## config.mk

```make
export PLATFORM = asap7
export DESIGN_NAME = game_timer
export DESIGN_NICKNAME = d
export VERILOG_FILES = /design/src/rtl/game_timer_pkg.sv /design/src/rtl/game_timer_sec_prescaler.sv /design/src/rtl/game_timer.sv
export SDC_FILE = /design/constraint.sdc
export NUM_CORES = 1
export LEC_CHECK = 0
export BUFFER_PORTS_ARGS = -buffer_cell BUFx4_ASAP7_75t_R
export CAP_MARGIN = 20
export CORE_ASPECT_RATIO = 1.2
export CORE_MARGIN = 2.5
export CORE_UTILIZATION = 52
export CORNER = WC
export DETAILED_ROUTE_END_ITERATION = 10
export PLACE_DENSITY = 0.73
export SYNTH_ARGS = -nofsm -noshare
export SYNTH_HDL_FRONTEND = slang
export SYNTH_SLANG_ARGS = --single-unit
```

## constraint.sdc

```tcl
# times in ps, capacitances in fF
create_clock -name CLK -period 510 [get_ports CLK]
set_input_delay 51 -clock CLK [delete_from_list [all_inputs] [get_ports CLK]]
set_output_delay 51 -clock CLK [all_outputs]
set_load 5 [all_outputs]
```

## src/rtl/game_timer_pkg.sv

```systemverilog
// game_timer_pkg
//   Shared definitions for the game timer: FSM state encodings, the default
//   prescaler divide ratio and the BCD digit clamp used on load.
package game_timer_pkg;

   typedef enum logic [1:0] {
      IDLE    = 2'b00,
      LOADED  = 2'b01,
      RUN     = 2'b10,
      EXPIRED = 2'b11
   } state_t;

   // CLK cycles per one-second tick on the production 50 MHz clock.
   localparam int TICK_DIV_DEFAULT = 50000000;

   // Saturate an out-of-range BCD digit (A..F) to 9.
   function automatic logic [3:0] clamp_digit(input logic [3:0] digit);
      logic [3:0] result;
      if (digit > 4'd9) begin
         result = 4'd9;
      end else begin
         result = digit;
      end
      return result;
   endfunction

endpackage

```

## src/rtl/game_timer_sec_prescaler.sv

```systemverilog
// sec_prescaler
//   Divides CLK down to a one-second tick for the game timer.
//   Ports:
//     CLK      system clock
//     RST      asynchronous active-low reset
//     clear    synchronous clear of the divider (wins over count_en)
//     count_en advance the divider this cycle; holds its value when low
//     tick     high for the one cycle in which the divider wraps to 0
module sec_prescaler
   import game_timer_pkg::*;
#(
   parameter int TICK_DIV = TICK_DIV_DEFAULT
) (
   input  logic CLK,
   input  logic RST,
   input  logic clear,
   input  logic count_en,
   output logic tick
);

   localparam int             CW   = $clog2(TICK_DIV);
   localparam logic [CW-1:0]  LAST = CW'(TICK_DIV - 1);

   logic [CW-1:0] cnt_r;

   // Divider counter: clear first, otherwise advance and wrap at LAST.
   always_ff @(posedge CLK or negedge RST) begin
      if (!RST) begin
         cnt_r <= '0;
      end else if (clear) begin
         cnt_r <= '0;
      end else if (count_en) begin
         if (cnt_r == LAST) begin
            cnt_r <= '0;
         end else begin
            cnt_r <= cnt_r + 1'b1;
         end
      end else begin
         cnt_r <= cnt_r;
      end
   end

   // The tick coincides with the wrap edge so the parent decrements on it.
   assign tick = count_en && !clear && (cnt_r == LAST);

endmodule

```

## src/rtl/game_timer.sv

```systemverilog
// game_timer
//   Two-digit BCD countdown for a game session, driven by an access FSM.
//   Ports:
//     CLK       system clock
//     RST       asynchronous active-low reset
//     enable    count-down permission (play in progress)
//     reconf    reload request; loads time_in in any state
//     time_in   game duration, BCD [7:4] tens, [3:0] ones (digits > 9 clamp)
//     timeout   registered level, high once the count has expired
//     sec_tens  remaining seconds, tens digit
//     sec_ones  remaining seconds, ones digit
//     running   registered: state is RUN and enable was high
module game_timer
   import game_timer_pkg::*;
#(
   parameter int TICK_DIV = TICK_DIV_DEFAULT
) (
   input  logic       CLK,
   input  logic       RST,
   input  logic       enable,
   input  logic       reconf,
   input  logic [7:0] time_in,
   output logic       timeout,
   output logic [3:0] sec_tens,
   output logic [3:0] sec_ones,
   output logic       running
);

   state_t     state_r, state_s;
   logic [3:0] tens_r, tens_s;
   logic [3:0] ones_r, ones_s;
   logic       timeout_r, timeout_s;
   logic       running_r, running_s;
   logic       zero_s;
   logic       count_en_s;
   logic       tick_s;

   assign zero_s = (tens_r == 4'd0) && (ones_r == 4'd0);

   // The divider only runs in RUN with a non-zero count and no reload pending;
   // a reload clears it so every fresh count starts with a full second.
   assign count_en_s = (state_r == RUN) && enable && !reconf && !zero_s;

   sec_prescaler #(
      .TICK_DIV (TICK_DIV)
   ) u_prescaler (
      .CLK      (CLK),
      .RST      (RST),
      .clear    (reconf),
      .count_en (count_en_s),
      .tick     (tick_s)
   );

   // Next-state, next-count and next-output decode.
   always_comb begin
      state_s   = state_r;
      tens_s    = tens_r;
      ones_s    = ones_r;
      timeout_s = timeout_r;
      if (reconf) begin
         // A reload wins over enable and over a coincident tick in every state.
         state_s   = LOADED;
         tens_s    = clamp_digit(time_in[7:4]);
         ones_s    = clamp_digit(time_in[3:0]);
         timeout_s = 1'b0;
      end else begin
         case (state_r)
            IDLE: begin
               state_s = IDLE;
            end
            LOADED: begin
               if (enable) begin
                  state_s = RUN;
               end else begin
                  state_s = LOADED;
               end
            end
            RUN: begin
               if (zero_s) begin
                  // Started with nothing on the clock: expire without a tick.
                  state_s   = EXPIRED;
                  timeout_s = 1'b1;
               end else if (tick_s) begin
                  if (ones_r == 4'd0) begin
                     ones_s = 4'd9;
                     tens_s = tens_r - 4'd1;
                  end else begin
                     ones_s = ones_r - 4'd1;
                  end
                  if ((tens_r == 4'd0) && (ones_r == 4'd1)) begin
                     state_s   = EXPIRED;
                     timeout_s = 1'b1;
                  end else begin
                     state_s = RUN;
                  end
               end else begin
                  state_s = RUN;
               end
            end
            EXPIRED: begin
               state_s   = EXPIRED;
               tens_s    = 4'd0;
               ones_s    = 4'd0;
               timeout_s = 1'b1;
            end
            default: begin
               state_s   = IDLE;
               tens_s    = 4'd0;
               ones_s    = 4'd0;
               timeout_s = 1'b0;
            end
         endcase
      end
      running_s = (state_s == RUN) && enable;
   end

   // State, count and output registers.
   always_ff @(posedge CLK or negedge RST) begin
      if (!RST) begin
         state_r   <= IDLE;
         tens_r    <= 4'd0;
         ones_r    <= 4'd0;
         timeout_r <= 1'b0;
         running_r <= 1'b0;
      end else begin
         state_r   <= state_s;
         tens_r    <= tens_s;
         ones_r    <= ones_s;
         timeout_r <= timeout_s;
         running_r <= running_s;
      end
   end

   assign timeout  = timeout_r;
   assign sec_tens = tens_r;
   assign sec_ones = ones_r;
   assign running  = running_r;

endmodule

```

==> flow_summary.toml <==
[outcome]
status = "finished, final reports clean"

[sta]
slew_viol_final = 0
fin_tns_setup_ps = 0
worstMarginPinSlew_ps = 151
clock.fmax_mhz = 2050
hold_violations = 0
skew_ps = 9.10
min_period_ps = 488
finalCritPeriodShare_pct = 95.6
rsz0062_at_grt = "false"
relSlewSlack_pct = 52.9
finalSetupViolCount = 0

[clocking]
cts_resized = 0
cts_max_level = 2
clock_sinks = 38
clk_path_buf_depth = 2
cts_setup_buffers = 0
cts_tree = "done"
hold_buffers = 1
cts.clk_slew.worst_paths_ps = 56
numCtsBuffers = 5
root_buffer = "BUFx2"
clock_latency_ps = 81

[route]
vias = 2845
routed_wl_um = 764
avgViaCountPerCell = 7.01
first_pass_iters = 2
ant_nets = 0
wl_per_cell_um = 1.88
drtIter0Drc = 104
drc = 0

[setup_path]
crit_type = "flip-flop to flip-flop"
critical_path.cell_chain = "OR4x1 > OR5x1 > OR3x1 > OAI21x1 > AO33x2"
r2r_start = "u_prescaler.cnt_r[14]"
startpoint = "u_prescaler.cnt_r[14]"
critPathArrivalTime_ps = 540
cp-start-kind = "flip-flop"
cp-end-kind = "flip-flop"
rr_worst_depth = 5
cp.required_ps = 562
r2r-end = "sec_tens[1]"
slowest_stage = "DFFASRHQNx1"
cp_max_fo = 7
cp-endpoint = "sec_tens[1]"
reg2reg_slack_ps = 22
cpPeakStageDelay_ps = 117

[final_layout]
fillers = 382
drive_gt1_share_pct = 28.8
syn_to_final_growth_pct = 17.5
multi_input_area_um2 = 20.2
seq_area_um2 = 14.4
layout.nets = 351
final_cells = 406
diodes = 0

[floorplanning]
num_rows = 33
die_h_um = 14.3
ios = 22
start_util_pct = 54.4
coreArea_um2 = 68.3
die_w_um = 12.7
die_area_um2 = 181

[placed_design]
place_inst = 395
gp_routability_congestion = 0.571
dp_hpwl_um = 585
io_buffers = 21

[power]
p_leak_nw = 417
power-per-cell-area_nw_per_um2 = 2970
ir_drop_uv = 922

[worst_hold_path]
hold_class = "primary input to flip-flop"

[grt]
grt_pass1_wl_mm = 1.24
grt_pass1_vias = 2589
grt_usage_pct = 5.08
grt_max_degree = 39
grt_overflow = 0

[flow_run]
maxCapViolCount = 0

[synth]
yosysUniqueCellTypes = 37
syn-cell-area_um2 = 37.1
synth-seq-area-share_pct = 38.8
ys_warn_count = 1
synth-seq-cells = 38
avgSynthCellArea_um2 = 0.138
syn_inst = 270
registers in the layout, indices dropped and copies added, names as in the netlist:
name	cells
u_prescaler.cnt_r	26
running	1
state_r	2
sec_tens	4
sec_ones	4
timeout	1
worst min-delay path by stage:
stage,endpoint,depth (start not counted),startpoint,slack (ps)
after floorplan,running,0,RST,23
after global placement,sec_tens[3],1,RST,88
after detailed placement,sec_tens[3],1,RST,88
after CTS,u_prescaler.cnt_r[24],2,reconf,1
after global routing,sec_ones[1],3,time_in[1],0.9
final,sec_ones[1],3,time_in[1],4
layout make-up:
type / instances / area share, %
clock buffers: 7 / 1.17
clock inverters: 1 / 0.167
inverters: 28 / 2.81
multi-input cells: 186 / 46.2
flip-flops and latches: 38 / 33.0
well taps: 66 / 4.41
tie cells: 38 / 3.81
repair buffers: 42 / 8.42
critical path, delay by kind of cell, from the launching register on:
kind	cells	cell delay, ps
AND/OR/NAND/NOR	3	254
AO/OA/AOI/OAI	2	87
flip-flops	1	117
cells in the final DEF (no fill, tap or decap), drive strengths merged, types with 12 or more instances in the layout:
cell type	n
BUF	49
DFFASRHQN	38
TIEHI	38
INV	29
OR3	28
OR4	17
NAND2	14
AND3	14
AO21	13
AND2	12
per-layer routing:
metal	vias to the layer above	wire [um]	track usage, %
M7	-	0	0
M6	0	0	0
M5	0	21	1.50
M4	21	50	1.08
M3	152	407	10.8
M2	1593	285	11.0
M1	1079	-	-
cell families (layout without fill, tap and decap cells):
group,after synthesis,in the layout,share of synthesized area [%]
compound gates,60,60,20.0
xor+xnor,9,9,3.89
flops,38,38,38.8
buf+inv,45,78,6.79
other cells,1,38,0.118
simple gates,117,117,30.4
per-stage QoR:
stage	hold WS, ps	worst slack (ps)	utilization [%]	total power, mW	cell area [um2]
global route	0.944	7.41	63.9	0.135	43.6
global placement	87.5	33.0	62.7	0.0968	42.8
CTS	1.05	21.7	63.7	0.130	43.5
detailed placement	88.4	30.0	62.7	0.0969	42.8
floorplan	22.8	31.3	-	0.0841	38.8
finish	4.19	22.3	63.9	0.129	43.6
cell usage after synthesis:
library cell,n,share of area (%)
OAI22x1,1,0.39
AOI21x1,7,2.2
OR4x2,1,0.31
NOR2x2,1,0.39
AND2x4,1,0.39
AO221x1,1,0.39
BUFx2,13,2.6
AO33x2,2,0.79
OA21x2,5,1.4
OAI21x1,9,2.8
OR2x2,5,1.2
OR3x1,28,6.6
OA211x2,7,2.2
AO21x1,13,3.1
AO211x2,1,0.63
AND2x2,11,2.6
XOR2x2,5,2.2
OR4x1,16,4.4
AOI211x1,1,0.47
AO31x2,4,2.5
INVx1,28,3.3
OA22x2,1,0.39
NOR2x1,7,1.6
NOR3x1,3,1.3
XNOR2x2,4,1.7
NAND2x1,14,3.3
TIEHIx1,1,0.12
AO32x1,4,1.3
AND5x1,2,0.63
NAND3x1,1,0.43
AND4x1,4,1.1
AND3x1,14,3.3
AOI22x1,3,1.2
AO22x1,1,0.35
OR5x1,9,2.8
DFFASRHQNx1,38,39
BUFx3,4,0.94
power by group:
part	internal, mW	total, mW	switching [mW]	leakage [nW]
clock	0.0115	0.0337	0.0222	7.66
sequential	0.0472	0.0506	0.00336	74.4
combinational	0.0193	0.0452	0.0256	335
(Power assumes the default switching activity.)
